**config.mk**
```make
export PLATFORM = asap7
export DESIGN_NAME = vote_tally
export DESIGN_NICKNAME = d
export VERILOG_FILES = /design/src/rtl/vote_tally.sv
export SDC_FILE = /design/constraint.sdc
export NUM_CORES = 1
export LEC_CHECK = 0
export BUFFER_PORTS_ARGS = -buffer_cell BUFx2_ASAP7_75t_R
export CORE_MARGIN = 2
export CORE_UTILIZATION = 31
export CORNER = BC
export DETAILED_ROUTE_END_ITERATION = 7
export GPL_TIMING_DRIVEN = 1
export PLACE_DENSITY_LB_ADDON = 0.15
export SLEW_MARGIN = 20
export SYNTH_ARGS = -nofsm -noshare
export SYNTH_HDL_FRONTEND = slang
export SYNTH_SLANG_ARGS = --single-unit
```
**constraint.sdc**
```tcl
# times in ps, capacitances in fF
create_clock -name clk -period 280 [get_ports clk]
set_input_delay 0 -clock clk [delete_from_list [all_inputs] [get_ports clk]]
set_output_delay 0 -clock clk [all_outputs]
set_load 1 [all_outputs]
```
**src/rtl/vote_tally.sv**
```systemverilog
// Session-based ballot counter: opens on start, tallies one ballot per
// voter, closes on request, when everyone has voted, or on timeout.
module vote_tally #(
  parameter int N       = 4,
  parameter int QUORUM  = 3,
  parameter int TIMEOUT = 16,
  localparam int CW     = $clog2(N+1)
) (
  input  logic          clk,
  input  logic          rst_n,
  input  logic          start,
  input  logic [N-1:0]  I,
  input  logic [N-1:0]  V,
  input  logic          close,
  output logic [CW-1:0] O_yes,
  output logic [CW-1:0] O_cast,
  output logic          O_busy,
  output logic          O_done,
  output logic          O_pass,
  output logic          O_reject,
  output logic          O_tie,
  output logic          O_noq
);

  localparam int TW = (TIMEOUT > 1) ? $clog2(TIMEOUT) : 1;
  localparam logic [TW-1:0] TLAST = TW'(TIMEOUT-1);
  localparam logic [CW-1:0] QW    = CW'(QUORUM);

  typedef enum logic [1:0] {IDLE, OPEN, DONE} state_t;

  state_t        state_q, state_d;
  logic [N-1:0]  mask_q, mask_d;
  logic [TW-1:0] timer_q, timer_d;
  logic [CW-1:0] yes_q, yes_d;
  logic [CW-1:0] cast_q, cast_d;
  logic          res_vld_q, res_vld_d;
  logic [N-1:0]  acc;

  function automatic logic [CW-1:0] popcnt(input logic [N-1:0] x);
    logic [CW-1:0] s;
    s = '0;
    for (int i = 0; i < N; i++) s = s + CW'(x[i]);
    return s;
  endfunction

  always_comb begin
    state_d   = state_q;
    mask_d    = mask_q;
    timer_d   = timer_q;
    yes_d     = yes_q;
    cast_d    = cast_q;
    res_vld_d = res_vld_q;
    acc       = I & ~mask_q;
    unique case (state_q)
      IDLE: begin
        if (start) begin
          state_d   = OPEN;
          mask_d    = '0;
          timer_d   = '0;
          yes_d     = '0;
          cast_d    = '0;
          res_vld_d = 1'b0;
        end
      end
      OPEN: begin
        yes_d   = yes_q + popcnt(acc & V);
        cast_d  = cast_q + popcnt(acc);
        mask_d  = mask_q | acc;
        timer_d = timer_q + 1'b1;
        // Ballots landing on the closing edge still count.
        if (close || (&(mask_q | acc)) || timer_q == TLAST) begin
          state_d   = DONE;
          res_vld_d = 1'b1;
        end
      end
      DONE:    state_d = IDLE;
      default: state_d = IDLE;
    endcase
  end

  always_ff @(posedge clk or negedge rst_n) begin
    if (!rst_n) begin
      state_q   <= IDLE;
      mask_q    <= '0;
      timer_q   <= '0;
      yes_q     <= '0;
      cast_q    <= '0;
      res_vld_q <= 1'b0;
    end else begin
      state_q   <= state_d;
      mask_q    <= mask_d;
      timer_q   <= timer_d;
      yes_q     <= yes_d;
      cast_q    <= cast_d;
      res_vld_q <= res_vld_d;
    end
  end

  always_comb begin
    O_pass   = 1'b0;
    O_reject = 1'b0;
    O_tie    = 1'b0;
    O_noq    = 1'b0;
    if (res_vld_q) begin
      if (cast_q < QW) begin
        O_noq = 1'b1;
      end else begin
        O_pass   = {yes_q, 1'b0} >  {1'b0, cast_q};
        O_tie    = {yes_q, 1'b0} == {1'b0, cast_q};
        O_reject = {yes_q, 1'b0} <  {1'b0, cast_q};
      end
    end
  end

  assign O_yes  = yes_q;
  assign O_cast = cast_q;
  assign O_busy = (state_q == OPEN);
  assign O_done = (state_q == DONE);

endmodule
```
Yosys cells after proc, flatten, opt, wreduce, memory -nomap -nowiden
Index checks and enable logic that the tools add are counted.

Memories kept: 0. ROM bits: 0. Word-level logic and storage cells: 56. Register bits after elaboration: 17. Output and inout port bits: 12. Bits in latches: 0. Memory bits (writable): 0. Input bits: 12.

Shift operators: 0. Reduce and logical (&&, ||, !) cells: 8. Add/subtract/negate cells: 9. Multiplexer cells: 20. Equal/unequal tests: 6. Order comparisons: 3. Multiply operators: 0. Divide/modulo/power cells: 0. Bitwise gates (word level): 4.

Operator list (count): 4-bit one-hot mux with 2 select lines (2); 3-bit one-hot mux with 2 select lines (2); 1-bit two-way mux (10); 4-bit AND (2); 2-bit by 1-bit adder with 3-bit output (2); 3-bit by 1-bit adder with 3-bit output (2); 3-bit adder (2); 1-bit by 1-bit adder with 2-bit output (2); 4-bit by 1-bit adder with 4-bit output, second input constant (1); 4-bit by 3-bit equality test with 1-bit output (1); 4-bit equality test, second input constant (1); 4-bit by 3-bit greater-than comparator with 1-bit output (1); 4-bit by 3-bit less-than comparator with 1-bit output (1); 2-bit two-way mux (2); 4-bit two-way mux (1); 4-bit NOT (1); 4-bit OR (1); 2-bit one-hot mux with 2 select lines (1); 2-bit AND reduction (2); 4-bit AND reduction (1); 3-bit by 2-bit less-than comparator with 1-bit output, second input constant (1); 3-bit two-way mux (1); 3-bit AND reduction (1); 2-bit by 1-bit equality test with 1-bit output, second input constant (1); 7 further kinds (8).

Longest topological paths before layout
Gate-level depths: netlist of run 1.

Word-level depth: 8. Mapped depth: 8. Mapped depth without buffers: 8.

Worst setup path after synthesis of run 1
Ideal clock, no wire load.

Path type: reg2reg. Start: register mask_q[3]. End: register yes_q[2], in the netlist O_yes[2]. Data required time: 265.3 ps. Buffers on the path: 0. Clock period less this slack: 217.4 ps. Setup time: 14.7 ps. Slack: 62.6 ps. Stages on the path, launching flop included: 9. Arrival: 202.7 ps. Cells stage by stage: DFFASRHQNx1 AND3x1 INVx1 FAx1 INVx1 FAx1 FAx1 AO21x1 OA21x2.

Longest elaborated chain between the ends: 6.

Ends and longest elaborated chain: from (decl) (line 32) `logic [N-1:0] mask_q, mask_d;`; from (signal assigned) (line 91) `mask_q <= mask_d;`; 4-bit NOT (line 53) `acc = I & ~mask_q;`; 4-bit AND (line 53); 4-bit AND (line 66) `yes_d = yes_q + popcnt(acc & V);`; 3-bit by 1-bit adder with 3-bit output (line 42) `for (int i = 0; i < N; i++) s = s + CW'(x[i]);`; 3-bit adder (line 66); 3-bit one-hot mux with 2 select lines (line 54) `unique case (state_q)`; to (signal assigned) (line 93) `yes_q <= yes_d;`; to (decl) (line 34) `logic [CW-1:0] yes_q, yes_d;`.

Every way passes these cells. A chain may end at the register's enable or synchronous reset.

Worst setup path in the final report of run 1
Ends and elaborated chain as after synthesis.

==> results of run 1 <==
[power by group through the flow]
| stage | clock network, W | registers (W) | logic (W) |
|---|---|---|---|
| 6_report | 0.0000704 | 0.000210 | 0.000365 |
| 5_1_grt | 0.0000748 | 0.000214 | 0.000386 |
| 4_1_cts | 0.0000715 | 0.000210 | 0.000369 |
| 3_5_place_dp | 0 | 0.000213 | 0.000364 |
| 3_3_place_gp | 0 | 0.000212 | 0.000362 |
| 2_1_floorplan | 0 | 0.000198 | 0.000339 |
[routing by layer]
metal	global-route usage, %	up-vias
M1	-	456
M2	7.99	654
M3	6.23	64
M4	1.26	17
M5	1.66	0
M6	0	0
M7	0	-
[stage by stage]
| step | cell area (um2) | hold slack [ps] | utilization (%) |
|---|---|---|---|
| 2_1_floorplan | 16.7 | -16.9 | - |
| 3_3_place_gp | 19.4 | 9.21 | 38.7 |
| 3_5_place_dp | 19.4 | 8.42 | 38.7 |
| 4_1_cts | 20.8 | 3.55 | 41.5 |
| 5_1_grt | 20.8 | 3.74 | 41.5 |
| 6_report | 20.8 | 2.12 | 41.5 |
[placed cells by master, fill, tap and decap left out]
cell type	n
OA211x2	2
OAI22x1	5
INVx2	1
NAND2x2	1
INVx1	22
AO21x1	6
AO32x1	5
AND2x2	6
AND3x1	6
OR3x1	2
AOI21x1	1
AOI22x1	1
TIEHIx1	17
NOR2x1	6
BUFx12	1
NOR3x1	2
OAI21x1	5
AO21x2	1
OR2x6	1
AO221x1	1
DFFASRHQNx1	17
BUFx2	39
NAND2x1	2
AND4x1	1
FAx1	6
OA21x2	9
[synth_stat cells (2+ instances only)]
cell         count  area share [%]
INVx1           22             6.0
DFFASRHQNx1     17              40
OA21x2           9             5.7
AND2x2           6             3.3
AND3x1           6             3.3
AO21x1           6             3.3
FAx1             6             7.6
NOR2x1           6             3.3
AO32x1           5             3.6
OAI21x1          5             3.6
OAI22x1          5             4.5
BUFx6f           3             2.7
NAND2x1          2             1.1
NOR3x1           2             2.0
OA211x2          2             1.5
OR3x1            2             1.1
[worst register-to-register path, stage delays in order (launching register included)]
cell and delay (ps):
DFFASRHQNx1 48, AND3x1 21, INVx1 10, FAx1 37
INVx1 15, FAx1 24, FAx1 30, AO21x1 17
OA21x2 15
[path summary, 6_finish.rpt]
kind	from	slack (ps)	depth (start not counted)	endpoint
worst min register to register	O_cast[0]$_DFFE_PN0P_	42	1	O_cast[0]$_DFFE_PN0P_
worst max-delay path	mask_q[3]$_DFFE_PN0P_	54	8	O_yes[2]$_DFFE_PN0P_
max in group asynchronous	rst_n	261	4	mask_q[0]$_DFFE_PN0P_
min in group clk	close	6	5	res_vld_q$_DFFE_PN0P_
worst min-delay path	rst_n	2	4	O_cast[2]$_DFFE_PN0P_
worst max register to register	mask_q[3]$_DFFE_PN0P_	54	8	O_yes[2]$_DFFE_PN0P_
[repair_timing]
item | in CTS | in global routing
endpoints found under the setup margin | 0 | 0
endpoints found under the hold margin | 28 | 0
resized for setup | 0 | 0
hold buffers | 13 | 0
[area by class of cell]
class                           instances  area (um2)
Fill cell                             295        29.3
Multi-Input combinational cell         69        7.98
Sequential cell                        17        6.44
Timing Repair Buffer                   36        2.62
Tap cell                               52        1.52
Inverter                               23        1.02
Tie cell                               17       0.744
Clock buffer                            4       0.452
[state kept, by name, summed over array words and instances (netlist names)]
register,cells
res_vld_q,1
O_yes,3
O_cast,3
mask_q,4
timer_q,4
state_q,2
[cells by family after synthesis]
family,count (synthesis),synth area share [%]
AOI/OAI and AO/OA,36,25.5
buffers and inverters,27,9.82
and+or+nand+nor,27,16.6
DFF,17,40.2
adders and majority gates,6,7.64
other,1,0.273
==> reports/qor.txt, run 1 <==
status -> finished clean
Setup-failing EPs final -> 0
final worst path period share -> 80.9%
Mapped Cells -> 114
setup TNS -> 0 ps
max_slew headroom -> 76.1%
placed cells -> 201
combinational power share -> 56.5%
setup ws final -> 53.6 ps
via count -> 1191
sequential share of power -> 32.6%
I/O Pins -> 24
flip-flop and latch count after synthesis -> 17
RSZ-0062 raised after global routing -> no
Top delay family on crit path -> adder cells
M3 wire len -> 157 um
hpwl dp -> 269 um
area delta synth->final -> 29.5%
Power Total -> 0.000646 W
Die ar. -> 125 um2
1st-pass router iterations -> 2
post-CTS setup buffer count -> 0
most used cell, CP -> FAx1
CP Capture Type -> flip-flop
cell chain of the critical path -> AND3x1 > INVx1 > FAx1 > INVx1 > FAx1 > FAx1 > AO21x1 > OA21x2
Routed Antenna Nets -> 0
Finished Layout Cells -> 218
sequential cell area fraction in the yosys report -> 40.2%
core area -> 50.0 um2
syn avg cell area -> 0.141 um2
Routed WL -> 346 um
Vias per Instance -> 5.46
NumNets Final -> 185
Synth warnings -> 1
Final Slew Violations -> 0
Final Hold Viols -> 0
VDD IR max -> 4.28 mV
Initial Utilization -> 32.1%
Maximum Capacitance Violations -> 0
Data arrival, critical path -> 249 ps
critical path's slowest cell -> DFFASRHQNx1
TritonCTS Buffers -> 3
Worst Max-Slew Pin Slew -> 76.3 ps
vias in the first global route -> 1151
root buffer cell -> BUFx2
gpl congestion -> 0.513
number of I/O port buffers -> 23
num rows -> 26
Clk network pwr share -> 10.9%
Post-Syn Area -> 16.0 um2
CTS tree -> done
Internal Power -> 0.000361 W
M2 Routed Length -> 140 um
Die H -> 11.2 um
Top Metal Used -> M5
minimum clock period after layout -> 226 ps
Clock Latency Late Sink -> 34 ps
Synth cell types -> 26
Hold Crit Class -> in -> async
# H-tree levels -> 1
routed wl M4 -> 29 um
Crit path largest cell delay -> 48 ps
starting DRC count in detailed routing -> 34
Worst Path Buf+Inv -> 2
grt ovf -> 0
DR DRC count -> 0
share of cells above drive strength 1 -> 36.7%
WL/cell -> 1.59 um
skew final -> 3.08 ps
ant diodes -> 0
Async S/R FF share, synth -> 100%
crit start category -> flip-flop
Crit Path Category -> reg -> reg
fmax -> 4420 MHz
Switching Fraction -> 44.1%
Max Root-Sink Buffers -> 2
first-pass GRT wire length -> 560 um
CTS clk-pin slew, worst paths -> 25 ps
net switching power -> 0.000285 W
Die Wd -> 11.2 um
largest net degree at the start of global routing -> 18
ys flop type -> DFFASRHQNx1
Lkg Pwr -> 9.33 nW
clk sink count -> 17
Critical Path RT -> 302 ps
Place WS -> 54.7 ps
Total GRT Usage -> 3.49%
crit path max fanout -> 3
PwrDens -> 31100 mW/mm2
Note: power is estimated with default switching activity, not from simulation.
==> inputs of run 2 (changes only) <==
clock period = 180 ps   (was 280 ps; I/O delays follow)
==> reports/qor.txt, run 2 (synthesis gave the netlist of run 1 again) <==
status -> finished with violations
failing checks -> negative setup slack
Final Slew Violations -> 0 (unchanged)
Routed Antenna Nets -> 0 (unchanged)
most common cell after layout, fill and taps aside -> BUFx2
fmax -> 4630 MHz (+4.9%)
Critical Path RT -> 200 ps (-102 ps)
most frequent cells in the layout -> BUFx2, BUFx3, INVx1, DFFASRHQNx1, TIEHIx1
Worst Max-Slew Pin Slew -> 54.9 ps (-21.4 ps)
Setup-failing EPs final -> 5 (+5)
setup ws final -> -35.9 ps (-89.4 ps)
max_slew headroom -> 82.8% (+6.7 points)
M3 usage -> 7.29% (+1.1 points)
I/O Pins -> 24 (unchanged)
M2 GRT Util -> 8.54% (+0.56 points)
# H-tree levels -> 1 (unchanged)
Finished Layout Cells -> 235 (+7.8%)
via count -> 1252 (+5.1%)
Power Total -> 0.00108 W (+67%)
Max Root-Sink Buffers -> 2 (unchanged)
placed cells -> 217 (+8.0%)
DR DRC count -> 0 (unchanged)
Worst Path Buf+Inv -> 2 (unchanged)
TritonCTS Buffers -> 3 (unchanged)
gpl congestion -> 0.509 (-0.76%)
area delta synth->final -> 39.1%
largest net degree at the start of global routing -> 18 (unchanged)
ant diodes -> 0 (unchanged)
minimum clock period after layout -> 216 ps (-10.6 ps)
RSZ-0062 raised after global routing -> yes
starting DRC count in detailed routing -> 31 (-8.8%)
Lkg Pwr -> 10.8 nW (+16%)
Worst Reg2Reg Path Length in Cells -> 8 (unchanged)
Data arrival, critical path -> 236 ps (-12 ps)
M4 usage -> 1.00% (-0.26 points)
most used routing layer -> M2
cell area after layout -> 22.3 um2 (+7.4%)
VDD IR max -> 6.30 mV (+47%)
vias in the first global route -> 1227 (+6.6%)
Routed WL -> 368 um (+6.4%)
Maximum Capacitance Violations -> 0 (unchanged)
Top Registers -> mask_q (4), timer_q (4)
WL/cell -> 1.57 um (-1.3%)
Clock Latency Late Sink -> 33 ps (-2 ps)
CTS clk-pin slew, worst paths -> 22 ps (-3 ps)
share of cells above drive strength 1 -> 44.3% (+7.5 points)
critical path's slowest cell -> DFFASRHQNx1
Area after DPL -> 20.8 um2 (+7.6%)
Die ar. -> 125 um2 (unchanged)
skew final -> 2.32 ps (-0.762 ps)
Crit path largest cell delay -> 45 ps (-3 ps)
number of I/O port buffers -> 23 (unchanged)
Hold Crit Class -> in -> async
FF-to-FF End -> O_yes[2]$_DFFE_PN0P_
grt ovf -> 0 (unchanged)
Final Hold Viols -> 0 (unchanged)
hpwl dp -> 303 um (+13%)
Crit Path Category -> reg -> reg
fill count -> 286 (-3.1%)
Die Wd -> 11.2 um (unchanged)
setup TNS -> -123 ps (-123 ps)
crit path max fanout -> 2 (-1)
num rows -> 26 (unchanged)
most used cell, CP -> FAx1
Top delay family on crit path -> adder cells
CTS tree -> done
core area -> 50.0 um2 (unchanged)
CP Capture Type -> flip-flop
internal reg-to-reg setup slack -> -36 ps (-89 ps)
root buffer cell -> BUFx2
1st-pass router iterations -> 4 (+2)
cell chain of the critical path -> AND3x1 > INVx2 > FAx1 > INVx1 > FAx1 > FAx1 > AO21x1 > OA21x2
final worst path period share -> 120% (+39 points)
PwrDens -> 48400 mW/mm2 (+56%)
first-pass GRT wire length -> 596 um (+6.4%)
Total GRT Usage -> 3.74% (+0.25 points)
crit start category -> flip-flop
Reg2Reg Launch Point -> mask_q[1]$_DFFE_PN0P_
clk sink count -> 17 (unchanged)
Vias per Instance -> 5.33 (-2.5%)
Initial Utilization -> 32.1% (unchanged)
NumNets Final -> 202 (+9.2%)
Die H -> 11.2 um (unchanged)
## run 2: cell count changes in the layout (fill, tap and decap cells not counted), sizes merged
cell | before | now
BUF | 40 | 57
## run 2: final cells by class
cell class              count  area [um2]  area share, %
multi-input cells          69        7.98           35.8
flip-flops and latches     17        6.44           28.9
repair buffers             53        4.26           19.1
well taps                  52        1.52           6.80
inverters                  23        1.08           4.84
tie cells                  17       0.744           3.33
clock buffers               4       0.292           1.31
## run 2: timing repair
item                                    4_1_cts  5_1_grt
hold buffers                                  9        0
hold endpoints to repair                     28        0
endpoints found under the setup margin        7        7
setup buffers                                 3        2
gates cloned                                  0        0
resized for setup                             4        1
pin swaps                                     5        2
## run 2: worst max-delay path by stage
stage	slack [ps]	depth (start not counted)	endpoint	startpoint
6_report	-36	8	O_yes[2]$_DFFE_PN0P_	mask_q[1]$_DFFE_PN0P_
5_1_grt	-43	8	O_yes[2]$_DFFE_PN0P_	mask_q[1]$_DFFE_PN0P_
4_1_cts	-38	8	O_yes[2]$_DFFE_PN0P_	mask_q[1]$_DFFE_PN0P_
3_5_place_dp	-35	8	O_yes[2]$_DFFE_PN0P_	mask_q[1]$_DFFE_PN0P_
3_3_place_gp	-30	8	O_yes[2]$_DFFE_PN0P_	mask_q[1]$_DFFE_PN0P_
2_1_floorplan	-30	8	O_yes[2]$_DFFE_PN0P_	mask_q[1]$_DFFE_PN0P_
## run 2: through the flow
step	setup slack, ps	utilization [%]	hold slack [ps]
final	-35.9	44.6	5.73
after global placement	-30.5	41.7	8.53
after CTS	-37.7	44.2	5.19
after floorplan	-30.3	-	-16.9
after global routing	-43.4	44.6	5.60
after detailed placement	-35.3	41.7	8.44
## run 2: power by group
| group | switching, W | total (W) | leakage, nW | internal, W |
|---|---|---|---|---|
| clock network | 0.0000455 | 0.0000752 | 0.174 | 0.0000297 |
| logic | 0.000349 | 0.000704 | 8.75 | 0.000356 |
| registers | 0.0000680 | 0.000299 | 1.90 | 0.000231 |
| total | 0.000462 | 0.00108 | 10.8 | 0.000616 |
## run 2: routing by layer
metal,vias up,wire [um]
M1,490,-
M2,696,159
M3,51,174
M4,15,21
M5,0,12
M6,0,0
M7,-,0
## run 2: tightest hold or removal path, cell delays in order
cell and delay [ps]:
BUFx2 10, BUFx2 11, BUFx2 11, BUFx2 31
==> inputs of run 3 (changes only) <==
CORE_UTILIZATION = 50   (was 31)
CTS_CLUSTER_SIZE = 24   (was not set)
==> reports/qor.txt, run 3 (synthesis gave the netlist of run 1 again) <==
Internal Power -> 0.000638 W (+3.5%)
FF-to-FF End -> O_yes[2]$_DFFE_PN0P_
VDD IR max -> 25.4 mV (+300%)
Worst Max-Slew Pin Slew -> 60.8 ps (+5.84 ps)
Top Registers -> mask_q (4), timer_q (4)
final worst path period share -> 119% (-1.1 points)
Clk network pwr share -> 9.7% (+2.7 points)
net switching power -> 0.000462 W (-0.10%)
Area after DPL -> 20.4 um2 (-2.4%)
most common cell after layout, fill and taps aside -> BUFx2
PwrDens -> 50100 mW/mm2 (+3.6%)
Final Hold Viols -> 0 (unchanged)
CTS clk-pin slew, worst paths -> 23 ps (about the same)
clk sink count -> 17 (unchanged)
Die H -> 9.66 um (-14%)
Hold Crit Class -> in -> async
grt ovf -> 0 (unchanged)
Final Slew Violations -> 0 (unchanged)
crit path max fanout -> 2 (unchanged)
NumNets Final -> 201 (-0.50%)
Total GRT Usage -> 4.80% (+1.1 points)
internal reg-to-reg setup slack -> -34 ps (+2 ps)
WL/cell -> 1.59 um (+1.3%)
TritonCTS Buffers -> 3 (unchanged)
failing checks -> negative setup slack
gpl congestion -> 0.495 (-2.8%)
minimum clock period after layout -> 214 ps (-2.01 ps)
Hold Slack -> 2.42 ps (-3.31 ps)
core area -> 30.0 um2 (-40%)
Data arrival, critical path -> 236 ps (about the same)
M2 Routed Length -> 123 um (-23%)
Max Root-Sink Buffers -> 2 (unchanged)
placed cells -> 204 (-6.0%)
CP Capture Type -> flip-flop
setup TNS -> -126 ps (-3.02 ps)
root buffer cell -> BUFx2
crit start category -> flip-flop
routed wl M4 -> 37 um (+76%)
Switching Fraction -> 42.0% (-0.85 points)
sequential share of power -> 27.4% (-0.3 points)
Routed Antenna Nets -> 0 (unchanged)
max_slew headroom -> 81.0% (-1.8 points)
Critical Path RT -> 203 ps (+2 ps)
Reg2Reg Launch Point -> mask_q[3]$_DFFE_PN0P_
num rows -> 20 (-23%)
area delta synth->final -> 36.9%
largest net degree at the start of global routing -> 18 (unchanged)
critical path's slowest cell -> DFFASRHQNx1
Vias per Instance -> 5.81 (+9.0%)
Crit path largest cell delay -> 45 ps (about the same)
cell area after layout -> 22.0 um2 (-1.6%)
hpwl dp -> 276 um (-9.0%)
M3 wire len -> 174 um (unchanged)
via count -> 1289 (+3.0%)
Place WS -> -34.7 ps (+0.637 ps)
1st-pass router iterations -> 4 (unchanged)
Die Wd -> 9.66 um (-14%)
number of I/O port buffers -> 23 (unchanged)
Crit Path Category -> reg -> reg
DR DRC count -> 0 (unchanged)
setup ws final -> -33.9 ps (+2.01 ps)
Initial Utilization -> 53.4% (+21 points)
share of cells above drive strength 1 -> 44.0% (-0.31 points)
I/O Pins -> 24 (unchanged)
combinational power share -> 62.9% (-2.4 points)
most used cell, CP -> FAx1
# H-tree levels -> 1 (unchanged)
ant diodes -> 0 (unchanged)
CTS tree -> done
Finished Layout Cells -> 222 (-5.5%)
fill count -> 153 (-47%)
Setup-failing EPs final -> 5 (unchanged)
fmax -> 4680 MHz (+0.94%)
status -> finished with violations
Clock Latency Late Sink -> 33 ps (about the same)
Lkg Pwr -> 10.8 nW (about the same)
most frequent cells in the layout -> BUFx2, BUFx3, INVx1, DFFASRHQNx1, TIEHIx1
cell chain of the critical path -> AND3x1 > INVx2 > FAx1 > INVx1 > FAx1 > FAx1 > AO21x1 > OA21x2
skew final -> 2.77 ps (+0.446 ps)
Routed WL -> 352 um (-4.3%)
Maximum Capacitance Violations -> 0 (unchanged)
vias in the first global route -> 1238 (+0.90%)
first-pass GRT wire length -> 570 um (-4.4%)
Worst Reg2Reg Path Length in Cells -> 8 (unchanged)
RSZ-0062 raised after global routing -> yes
Die ar. -> 93.4 um2 (-25%)
starting DRC count in detailed routing -> 61 (+97%)
[run 3: cell types whose count changed in the layout (fill, tap and decap cells not counted), sizes merged]
cell / delta
BUF: -1
[run 3: how the worst max path moves through the flow]
stage	endpoint	slack, ps	from
floorplan	O_yes[2]$_DFFE_PN0P_	-30	mask_q[1]$_DFFE_PN0P_
global placement	O_yes[2]$_DFFE_PN0P_	-29	mask_q[1]$_DFFE_PN0P_
detailed placement	O_yes[2]$_DFFE_PN0P_	-35	mask_q[1]$_DFFE_PN0P_
CTS	O_yes[2]$_DFFE_PN0P_	-35	mask_q[3]$_DFFE_PN0P_
global route	O_yes[2]$_DFFE_PN0P_	-41	mask_q[3]$_DFFE_PN0P_
finish	O_yes[2]$_DFFE_PN0P_	-34	mask_q[3]$_DFFE_PN0P_
[run 3: routing by layer]
layer / share of wire, % / vias up / track usage [%]
M7: 0 / - / 0
M6: 0 / 0 / 0
M5: 4.8 / 0 / 1.86
M4: 11 / 17 / 1.39
M3: 49 / 91 / 9.93
M2: 35 / 693 / 10.1
M1: - / 488 / -
[run 3: power groups by stage]
stage	Combinational, W	Sequential [W]	Clock [W]
6_report	0.000692	0.000301	0.000106
5_1_grt	0.000725	0.000306	0.000113
4_1_cts	0.000668	0.000304	0.000109
3_5_place_dp	0.000658	0.000308	0
3_3_place_gp	0.000650	0.000306	0
2_1_floorplan	0.000527	0.000309	0
[run 3: timing repair]
item,in CTS,in global routing
resized for setup,4,1
endpoints found under the hold margin,28,0
endpoints found under the setup margin,7,7
hold buffers,10,0
pin swaps,10,3
setup buffers,0,4
[run 3: final cells by class]
class | instances | area, um2 | share of cell area, %
clock buffer | 4 | 0.452 | 2.06
sequential | 17 | 6.44 | 29.3
multi-input combinational | 69 | 7.98 | 36.3
tie | 17 | 0.744 | 3.39
inverter | 23 | 1.08 | 4.91
timing repair buffer | 52 | 4.10 | 18.7
tap | 40 | 1.17 | 5.31
[run 3: worst max-delay path, delay by kind of cell, from the launching register on]
family	cells	cell delay (ps)
compound gates	2	31
fa+ha+maj	3	83
buf+inv	2	22
flops	1	45
simple gates	1	22
[run 3: through the flow]
step	utilization, %	power (W)
finish	73.1	0.00110
global route	73.1	0.00114
CTS	71.9	0.00108
detailed placement	67.8	0.000966
floorplan	-	0.000836
global placement	67.8	0.000956
